==> src/rtl/controle_pkg.sv <==
// Shared encodings for the multicycle control unit: state codes, opcode and
// funct constants, ULA operation codes and the internal ULA operation class.
package controle_pkg;

    // Controller state; the numeric codes are visible on the estado output.
    typedef enum logic [3:0] {
        S_FETCH  = 4'd0,
        S_DECODE = 4'd1,
        S_MEMADR = 4'd2,
        S_MEMRD  = 4'd3,
        S_MEMWB  = 4'd4,
        S_MEMWR  = 4'd5,
        S_EXEC   = 4'd6,
        S_ALUWB  = 4'd7,
        S_BRANCH = 4'd8,
        S_ADDIEX = 4'd9,
        S_ADDIWB = 4'd10,
        S_JUMP   = 4'd11
    } estado_t;

    // Opcodes, instr[31:26].
    localparam logic [5:0] OP_RTYPE = 6'b000000;
    localparam logic [5:0] OP_LW    = 6'b100011;
    localparam logic [5:0] OP_SW    = 6'b101011;
    localparam logic [5:0] OP_BEQ   = 6'b000100;
    localparam logic [5:0] OP_ADDI  = 6'b001000;
    localparam logic [5:0] OP_J     = 6'b000010;

    // R-type funct codes, instr[5:0].
    localparam logic [5:0] FUNCT_ADD = 6'b100000;
    localparam logic [5:0] FUNCT_SUB = 6'b100010;
    localparam logic [5:0] FUNCT_AND = 6'b100100;
    localparam logic [5:0] FUNCT_OR  = 6'b100101;
    localparam logic [5:0] FUNCT_SLT = 6'b101010;

    // ULA operation codes.
    localparam logic [2:0] ULA_AND = 3'b000;
    localparam logic [2:0] ULA_OR  = 3'b001;
    localparam logic [2:0] ULA_ADD = 3'b010;
    localparam logic [2:0] ULA_SUB = 3'b110;
    localparam logic [2:0] ULA_SLT = 3'b111;

    // Operation class chosen by the FSM; FUNCT defers to the funct field.
    typedef enum logic [1:0] {
        TIPO_ADD   = 2'b00,
        TIPO_SUB   = 2'b01,
        TIPO_FUNCT = 2'b10
    } ula_tipo_t;

    // lw and sw share the address-calculation path.
    function automatic logic is_mem_op(input logic [5:0] op);
        return (op == OP_LW) || (op == OP_SW);
    endfunction

endpackage

==> src/rtl/ula_controle.sv <==
// ULA control decoder: maps the FSM's operation class and the funct field
// to a ULA operation code. Purely combinational.
module ula_controle
    import controle_pkg::*;
(
    input  logic [1:0] ula_tipo,
    input  logic [5:0] funct,
    output logic [2:0] ula_op
);

    // Class ADD/SUB are fixed; FUNCT decodes R-type, unknown funct falls back to ADD.
    always_comb begin
        ula_op = ULA_ADD;
        case (ula_tipo)
            TIPO_ADD: ula_op = ULA_ADD;
            TIPO_SUB: ula_op = ULA_SUB;
            TIPO_FUNCT: begin
                case (funct)
                    FUNCT_ADD: ula_op = ULA_ADD;
                    FUNCT_SUB: ula_op = ULA_SUB;
                    FUNCT_AND: ula_op = ULA_AND;
                    FUNCT_OR:  ula_op = ULA_OR;
                    FUNCT_SLT: ula_op = ULA_SLT;
                    default:   ula_op = ULA_ADD;
                endcase
            end
            default: ula_op = ULA_ADD;
        endcase
    end

endmodule

==> src/rtl/controle_multiciclo.sv <==
// Moore control unit for a multicycle MIPS-like datapath. One state register,
// outputs decoded from the state only, except the BRANCH pc_en which follows
// the zero flag in the same cycle. Write strobes are forced low while reset
// is held; the state register resets asynchronously to FETCH.
module controle_multiciclo
    import controle_pkg::*;
(
    input  logic       clk,
    input  logic       rst,
    input  logic [5:0] opcode,
    input  logic [5:0] funct,
    input  logic       zero,
    output logic [2:0] ulaOp,
    output logic       ula_src_a,
    output logic [1:0] ula_src_b,
    output logic [1:0] pc_src,
    output logic       pc_en,
    output logic       ir_write,
    output logic       mem_write,
    output logic       reg_write,
    output logic       iord,
    output logic       reg_dst,
    output logic       mem_to_reg,
    output logic [3:0] estado
);

    estado_t   state_q;
    estado_t   state_d;
    ula_tipo_t ula_tipo;
    logic      ula_ativa;
    logic [2:0] ula_op_dec;
    logic      pc_en_w;
    logic      ir_write_w;
    logic      mem_write_w;
    logic      reg_write_w;

    ula_controle u_ula_controle (
        .ula_tipo (ula_tipo),
        .funct    (funct),
        .ula_op   (ula_op_dec)
    );

    // State register; reset aborts any instruction and lands in FETCH at once.
    always_ff @(posedge clk or negedge rst) begin
        if (!rst) begin
            state_q <= S_FETCH;
        end else begin
            state_q <= state_d;
        end
    end

    // Next-state and per-state outputs; anything a state does not drive stays 0.
    always_comb begin
        state_d     = S_FETCH;
        ula_tipo    = TIPO_ADD;
        ula_ativa   = 1'b0;
        ula_src_a   = 1'b0;
        ula_src_b   = 2'b00;
        pc_src      = 2'b00;
        pc_en_w     = 1'b0;
        ir_write_w  = 1'b0;
        mem_write_w = 1'b0;
        reg_write_w = 1'b0;
        iord        = 1'b0;
        reg_dst     = 1'b0;
        mem_to_reg  = 1'b0;
        case (state_q)
            S_FETCH: begin
                ula_ativa  = 1'b1;
                ula_src_b  = 2'b01;
                ir_write_w = 1'b1;
                pc_en_w    = 1'b1;
                state_d    = S_DECODE;
            end
            S_DECODE: begin
                // Branch target is computed here while the opcode is decoded.
                ula_ativa = 1'b1;
                ula_src_b = 2'b11;
                if (is_mem_op(opcode))       state_d = S_MEMADR;
                else if (opcode == OP_RTYPE) state_d = S_EXEC;
                else if (opcode == OP_BEQ)   state_d = S_BRANCH;
                else if (opcode == OP_ADDI)  state_d = S_ADDIEX;
                else if (opcode == OP_J)     state_d = S_JUMP;
                else                         state_d = S_FETCH;
            end
            S_MEMADR: begin
                ula_ativa = 1'b1;
                ula_src_a = 1'b1;
                ula_src_b = 2'b10;
                if (opcode == OP_LW)      state_d = S_MEMRD;
                else if (opcode == OP_SW) state_d = S_MEMWR;
                else                      state_d = S_FETCH;
            end
            S_MEMRD: begin
                iord    = 1'b1;
                state_d = S_MEMWB;
            end
            S_MEMWB: begin
                mem_to_reg  = 1'b1;
                reg_write_w = 1'b1;
                state_d     = S_FETCH;
            end
            S_MEMWR: begin
                iord        = 1'b1;
                mem_write_w = 1'b1;
                state_d     = S_FETCH;
            end
            S_EXEC: begin
                ula_ativa = 1'b1;
                ula_tipo  = TIPO_FUNCT;
                ula_src_a = 1'b1;
                state_d   = S_ALUWB;
            end
            S_ALUWB: begin
                reg_dst     = 1'b1;
                reg_write_w = 1'b1;
                state_d     = S_FETCH;
            end
            S_BRANCH: begin
                ula_ativa = 1'b1;
                ula_tipo  = TIPO_SUB;
                ula_src_a = 1'b1;
                pc_src    = 2'b01;
                pc_en_w   = zero;
                state_d   = S_FETCH;
            end
            S_ADDIEX: begin
                ula_ativa = 1'b1;
                ula_src_a = 1'b1;
                ula_src_b = 2'b10;
                state_d   = S_ADDIWB;
            end
            S_ADDIWB: begin
                reg_write_w = 1'b1;
                state_d     = S_FETCH;
            end
            S_JUMP: begin
                pc_src  = 2'b10;
                pc_en_w = 1'b1;
                state_d = S_FETCH;
            end
            default: state_d = S_FETCH;
        endcase
    end

    // States that do not use the ULA present AND (000) rather than a stale code.
    assign ulaOp     = ula_ativa ? ula_op_dec : ULA_AND;

    // Strobes are held off for the whole time reset is asserted.
    assign pc_en     = pc_en_w     & rst;
    assign ir_write  = ir_write_w  & rst;
    assign mem_write = mem_write_w & rst;
    assign reg_write = reg_write_w & rst;

    assign estado    = state_q;

endmodule

==> config.mk <==
export PLATFORM = ihp-sg13g2
export DESIGN_NAME = controle_multiciclo
export DESIGN_NICKNAME = d
export VERILOG_FILES = /design/src/rtl/controle_pkg.sv /design/src/rtl/ula_controle.sv /design/src/rtl/controle_multiciclo.sv
export SDC_FILE = /design/constraint.sdc
export NUM_CORES = 1
export LEC_CHECK = 0
export BUFFER_PORTS_ARGS = -buffer_cell sg13g2_buf_4
export CORE_AREA = 20 20 83 86
export DETAILED_ROUTE_END_ITERATION = 8
export DIE_AREA = 0 0 103 106
export GPL_TIMING_DRIVEN = 0
export PLACE_DENSITY = 0.45
export SETUP_SLACK_MARGIN = 0.15
export SLEW_MARGIN = 20
export SYNTH_ARGS = -nofsm -noshare
export SYNTH_HDL_FRONTEND = slang
export SYNTH_SLANG_ARGS = --single-unit
==> constraint.sdc <==
create_clock -name clk -period 2.8 [get_ports clk]
set_clock_uncertainty 0.15 [all_clocks]
set_input_delay 0.14 -clock clk [delete_from_list [all_inputs] [get_ports clk]]
set_output_delay 0.14 -clock clk [all_outputs]
set_load 0.05 [all_outputs]
==> flow_summary.rst, run 1 <==
.. list-table::
   :header-rows: 1

   * - Metric
     - Value
   * - Number of distinct library cell variants in the gate-level netlist after synthesis
     - 25
   * - Worst IR Drop VDD
     - 2.00 mV
   * - Run status
     - completed
   * - Grt Metal2 use
     - 11.2%
   * - Effective utilization at floorplan
     - 23.6%
   * - Proportion of netlist area held by the largest area contributor
     - 22.0%
   * - Critical path, cell by cell
     - buf_2, buf_1, nor2b_1, a22oi_1, nor2_1, buf_4
   * - Register clock-pin slew on the reported worst setup and hold paths
     - 30 ps
   * - Metal4 Track Usage GR
     - 0%
   * - Max-slew violations
     - 0
   * - Hold-fix buffers, CTS
     - 0
   * - Netlist area before placement
     - 889 um2
   * - Final-stage net count
     - 135
   * - GR Overflow Total
     - 0
   * - Kind of cell adding the most delay to the critical path
     - buffers and inverters
   * - Setup-failing EPs final
     - 0
   * - Clock tree from TritonCTS
     - done
   * - Mean instance size in the synthesized netlist
     - 11.4 um2
   * - Synthesis-to-finish area growth
     - 60.2%
   * - Largest buffer count on any clock path
     - 2
   * - FP Rows
     - 16
   * - Worst max-slew margin expressed relative to the limit
     - 90.9%
   * - Period utilization
     - 50.5%
   * - Flip-flop count of the largest register, all copies and words added
     - 4
   * - I/O Pins
     - 34
   * - Number of buffers created by CTS
     - 3
   * - Number of DRC violations after detailed-routing iteration 0
     - 20
   * - Metal4 WL post-DR
     - 20 um
   * - Worst EP required
     - 2510 ps
   * - WL Metal2
     - 1800 um
   * - Die height
     - 106 um
   * - Power density of the placed cells
     - 283 nW/um2
   * - N_taps
     - 0
   * - Setup TNS after final layout
     - 0 ps
   * - Core footprint
     - ~3800 um2
   * - Routed wire length
     - around 2900 um
   * - H-tree level count
     - 1
   * - Arrival time worst endpoint
     - 1120 ps
   * - Initial antenna violation count
     - 0
   * - Slowest-stage cell, CP
     - dfrbpq_1
   * - Combined buffer and inverter count along the critical path
     - 3
   * - Drt drc
     - 0
   * - Worst hold-check slack
     - 47.3 ps
   * - Vias in the first global route
     - 655
   * - Number of vias after detailed routing
     - 642
   * - Full die area
     - between 10,000 and 15,000 um2
   * - Shortest period the worst path allows
     - 1410 ps
   * - Wire length per cell after detailed routing
     - 24.4 um
   * - Yosys warning count
     - 1
   * - Number of endpoints with negative hold slack in the final report
     - 0
   * - Max-capacitance violation count
     - 0
   * - Number of diodes
     - 0
   * - Global-route Metal3 utilization
     - just under 5%
   * - Die X
     - just over 100 um
   * - Worst skew pair latency
     - 140 ps
   * - Number of buffer cells added on primary ports
     - 33
   * - Top achievable clock speed
     - around 700 MHz
   * - Net count after synthesis
     - between 90 and 100
   * - Wire length of the first global-routing pass
     - 4460 um
   * - Clock sinks
     - 4
   * - Number of max-fanout violations in the final report
     - 0
   * - Actual transition at the worst max-transition pin
     - ~230 ps
   * - Maximum single-stage delay on the critical path
     - between 200 and 250 ps
   * - Global-route usage over all layers
     - 3.78%
   * - Unrepaired setup endpoints after global routing
     - false
   * - Placed wire-length estimate after detailed placement
     - 2510 um
   * - Seq cells post-synth
     - 4
   * - Global placement routability congestion
     - approximately 0.53
   * - Path type of the worst min-delay path
     - input pin to async pin
   * - Post-route cell area
     - about 1400 um2
   * - Remaining antenna violation count
     - 0
   * - Leading post-synthesis cells by cell area
     - dfrbpq_1, nor3_1, nor2_1
   * - Number of post-CTS setup repair buffers
     - 0
   * - Synthesized instance count
     - 78
   * - Post-detailed-route via-to-cell ratio
     - 5.44
   * - Pre-Repair DR Iteration Count
     - 4
   * - Leakage dissipation
     - 0.153 uW
   * - Startpoint Class
     - flop
   * - Crit path capture type
     - output pin
   * - Largest net degree at the start of global routing
     - 9
   * - Most Used Layer, Global Route
     - Metal2
   * - CP max FO
     - 8
   * - Number of gates given a new drive strength after cts
     - 0
   * - Placed cell areas
     - 1400 um2
   * - Sequential share of the synthesized area
     - between 20 and 25%
   * - Routed length on Metal3
     - about 1100 um
   * - Root Buffer Master
     - buf_2
   * - Fraction of final layout cells with drive strength greater than 1
     - a little over a third
   * - Kind of critical path
     - flop to output pin
   * - Top cell type by total area after synthesis
     - dfrbpq_1
path summary, 6_finish.rpt:
path	from	end	slack, ps	depth (start not counted)
min in group clk	opcode[0]	estado[3]	90	4
min	rst	estado[1]	50	1
max	estado[1]	reg_write	1390	6
max reg2reg	estado[1]	estado[0]	1610	5
max in group asynchronous	rst	estado[3]	2430	1
min reg2reg	estado[0]	estado[3]	260	3
cell type report:
| type | instances | area, um2 |
|---|---|---|
| Clock buffer | 3 | 27.2 |
| Multi-Input combinational cell | 62 | 611 |
| Fill cell | 269 | 2350 |
| Timing Repair Buffer | 37 | 508 |
| Inverter | 7 | 38.1 |
| Sequential cell | 4 | 196 |
| Buffer | 5 | 43.5 |
cells by family (layout without fill, tap and decap cells):
family          count (synthesis)  count (layout)  share of synthesized area, %
buf+inv                        12              52                          9.19
flops                           4               4                          22.0
simple gates                   43              43                          44.7
xor+xnor                        3               3                          4.90
compound gates                 15              15                          17.1
mux                             1               1                          2.04
cells in the final DEF (no fill, tap or decap), types with 4 or more instances in the layout:
| master | netlist | final |
|---|---|---|
| inv_1 | 7 | 7 |
| o21ai_1 | 5 | 5 |
| buf_1 | 1 | 5 |
| a22oi_1 | 4 | 4 |
| buf_4 | 0 | 33 |
| a21oi_1 | 4 | 4 |
| nor3_1 | 8 | 8 |
| buf_2 | 4 | 7 |
| nor2_1 | 8 | 8 |
| dfrbpq_1 | 4 | 4 |
| nand2_1 | 6 | 6 |
| nand2b_1 | 6 | 6 |
through the flow:
stage          setup slack (ps)  utilization (%)  power (uW)  cells
2_1_floorplan              1060                -         270     78
3_3_place_gp               1570             36.3         366    111
3_5_place_dp               1530             37.0         371    115
4_1_cts                    1360             37.7         407    118
5_1_grt                    1270             37.7         428    118
6_report                   1390             37.7         403    118
power breakdown:
part / switching [uW] / internal (uW) / total (uW)
Sequential: 4.76 / 94.5 / 99.2
Combinational: 168 / 101 / 269
Clock: 13.7 / 20.9 / 34.7
per-layer routing:
| layer | vias up | share of wire, % |
|---|---|---|
| Metal1 | 354 | - |
| Metal2 | 280 | 63 |
| Metal3 | 8 | 37 |
| Metal4 | 0 | 0.69 |
| Metal5 | - | 0 |
synthesized netlist by cell type:
master    n
nor4_1    2
a22oi_1   4
xor2_1    1
nor2b_1   3
buf_1     1
inv_1     7
nand2_1   6
nor3_1    8
buf_2     4
nand3_1   2
nand4_1   3
dfrbpq_1  4
nand2b_1  6
or2_1     1
nor4_2    1
a21o_1    1
o21ai_1   5
a221oi_1  1
nor2_2    1
mux2_1    1
or4_1     1
a21oi_1   4
nor2_1    8
or3_1     1
xnor2_1   2
Power figures use the tool's default switching activity.
==> run 2: changes to the inputs <==
Clock period 2.8 ns to 1.5 ns, I/O delays scaled along.
==> flow_summary.rst, run 2 (synthesis gave the netlist of run 1 again) <==
.. list-table::
   :header-rows: 1

   * - Metric
     - Value
   * - Global-route usage over all layers
     - 3.94% (was 3.78%)
   * - Core footprint
     - 3770 um2 (unchanged)
   * - Startpoint Class
     - flop (unchanged)
   * - Wire length of the first global-routing pass
     - 4700 um (was 4460 um)
   * - Top library cells by usage in the layout, fill and taps aside
     - buf_4, buf_2, nor2_1 (was buf_4, nor2_1, nor3_1)
   * - Number of buffers created by CTS
     - 3 (unchanged)
   * - Number of vias after detailed routing
     - 640 (was 642)
   * - Root Buffer Master
     - buf_2 (unchanged)
   * - Largest buffer count on any clock path
     - 2 (unchanged)
   * - Number of fill cells
     - 261 (was 269)
   * - Vias in the first global route
     - 711 (was 655)
   * - Routed length on Metal3
     - 1190 um (was 1050 um)
   * - Placed cell areas
     - 1430 um2 (was 1400 um2)
   * - Crit path capture type
     - output pin (unchanged)
   * - Combined buffer and inverter count along the critical path
     - 4 (was 3)
   * - Critical Path Source
     - estado[2] (was estado[1])
   * - Post-detailed-route via-to-cell ratio
     - 5.33 (was 5.44)
   * - Setup TNS after final layout
     - 0 ps (unchanged)
   * - Launch point of the worst hold path
     - opcode[0]
   * - FP Rows
     - 16 (unchanged)
   * - I/O Pins
     - 34 (unchanged)
   * - Number of buffer cells added on primary ports
     - 33 (unchanged)
   * - Most common cell after layout, fill and taps aside
     - buf_4 (unchanged)
   * - Number of endpoints with negative hold slack in the final report
     - 0 (unchanged)
   * - Synthesis-to-finish area growth
     - 69.2% (was 60.2%)
   * - Worst EP required
     - 1270 ps (was 2510 ps)
   * - Clock sinks
     - 4 (unchanged)
   * - Top achievable clock speed
     - 808 MHz
   * - Die X
     - 103 um (unchanged)
   * - Worst skew pair latency
     - 130 ps (was 140 ps)
   * - Final-stage net count
     - 137 (was 135)
   * - Arrival time worst endpoint
     - 1010 ps (was 1120 ps)
   * - CP max FO
     - 8 (unchanged)
   * - Initial antenna violation count
     - 0 (unchanged)
   * - Path type of the worst min-delay path
     - input pin to flop (was input pin to async pin)
   * - Max-capacitance violation count
     - 0 (unchanged)
   * - Run status
     - completed (unchanged)
   * - Leakage dissipation
     - 0.149 uW (was 0.153 uW)
   * - Period utilization
     - between 80 and 90%
   * - Clock tree from TritonCTS
     - done (unchanged)
   * - Number of DRC violations after detailed-routing iteration 0
     - 34 (was 20)
   * - Largest net degree at the start of global routing
     - 9 (unchanged)
   * - Wire length per cell after detailed routing
     - 25.2 um (was 24.4 um)
   * - Worst IR Drop VDD
     - 4.52 mV (was 2.00 mV)
   * - Full die area
     - 10,900 um2 (unchanged)
   * - Placed wire-length estimate after detailed placement
     - 2600 um (was 2510 um)
   * - Post-route cell area
     - 1500 um2 (was 1420 um2)
   * - Cell repeated most along the worst path
     - buf_4
   * - Effective utilization at floorplan
     - 23.6% (unchanged)
   * - N_taps
     - 0 (unchanged)
   * - Shortest period the worst path allows
     - 1240 ps
   * - Metal4 WL post-DR
     - 2 um (was 20 um)
   * - Power density of the placed cells
     - 516 nW/um2 (was 283 nW/um2)
   * - H-tree level count
     - 1 (unchanged)
   * - WL Metal2
     - 1820 um (was 1800 um)
   * - Slowest-stage cell, CP
     - dfrbpq_1 (unchanged)
   * - GR Overflow Total
     - 0 (unchanged)
   * - Maximum single-stage delay on the critical path
     - 210 ps (was 220 ps)
   * - Flip-flop count of the largest register, all copies and words added
     - 4 (unchanged)
   * - Kind of cell adding the most delay to the critical path
     - buffers and inverters (unchanged)
   * - Global placement routability congestion
     - 0.515 (was 0.528)
   * - Routed wire length
     - 3020 um (was 2880 um)
   * - Pre-Repair DR Iteration Count
     - 2 (was 4)
   * - Unrepaired setup endpoints after global routing
     - false (unchanged)
   * - Uppermost layer routed
     - Metal4 (unchanged)
   * - Drt drc
     - 0 (unchanged)
   * - Fraction of final layout cells with drive strength greater than 1
     - 45.0% (was 35.6%)
   * - Kind of critical path
     - flop to output pin (unchanged)
   * - Remaining antenna violation count
     - 0 (unchanged)
   * - Max-slew violations
     - 0 (unchanged)
   * - Worst hold-check slack
     - 17.4 ps (was 47.3 ps)
   * - R2r startpoint
     - estado[1] (unchanged)
   * - Die height
     - 106 um (unchanged)
   * - Number of max-fanout violations in the final report
     - 0 (unchanged)
   * - Setup-failing EPs final
     - 0 (unchanged)
   * - Number of diodes
     - 0 (unchanged)
   * - Register clock-pin slew on the reported worst setup and hold paths
     - 30 ps (about the same)
   * - Critical path, cell by cell
     - buf_2, buf_4, nand4_1, inv_1, a21o_1, buf_4 (was buf_2, buf_1, nor2b_1, a22oi_1, nor2_1, buf_4)
   * - Worst max-slew margin expressed relative to the limit
     - 90.0% (was 90.9%)
   * - Actual transition at the worst max-transition pin
     - 251 ps (was 227 ps)
[run 2: cell type report]
type                    instances  area, um2  area share, %
plain buffers                   5       43.5           2.90
clock buffers                   3       27.2           1.81
inverters                       7       39.9           2.65
multi-input cells              62        651           43.3
flip-flops and latches          4        198           13.1
repair buffers                 39        544           36.2
[run 2: routing by layer]
metal / global-route usage [%] / up-vias
Metal4: 0 / 0
Metal1: - / 359
Metal5: 0 / -
Metal3: 5.89 / 2
Metal2: 10.6 / 279
[run 2: path summary, 6_finish.rpt]
check / slack [ps] / end / depth (start not counted)
setup / recovery: 260 / ulaOp[2] / 6
hold / removal: 20 / estado[3] / 4
setup reg to reg: 400 / estado[2] / 5
hold reg to reg: 230 / estado[3] / 3
max in group asynchronous: 830 / estado[0] / 2
min in group asynchronous: 350 / estado[1] / 2
[run 2: power breakdown]
group | total (uW) | switching [uW] | internal [uW]
logic | 524 | 321 | 203
clock network | 64.3 | 25.3 | 38.9
registers | 187 | 10.0 | 177
total | 775 | 357 | 419
[run 2: metrics by stage]
stage	setup slack (ps)	instances	util, %	total power [uW]
final	263	120	39.9	775
after global routing	161	120	39.9	831
after CTS	151	119	39.1	776
after detailed placement	273	115	37.9	706
after global placement	358	111	37.1	694
after floorplan	81.1	78	-	515
[run 2: timing repair]
item | CTS | global route
endpoints found under the setup margin | 3 | 9
gates resized for setup | 2 | 7
hold buffers | 1 | 0
pin swaps | 0 | 1
setup buffers | 0 | 1
hold endpoints to repair | 4 | 0
[run 2: worst reg2reg max path: stages (launching register included)]
cell      delay [ps]
dfrbpq_2         210
buf_2            100
buf_2            130
nand2b_1         120
or4_1            180
a21oi_1           90
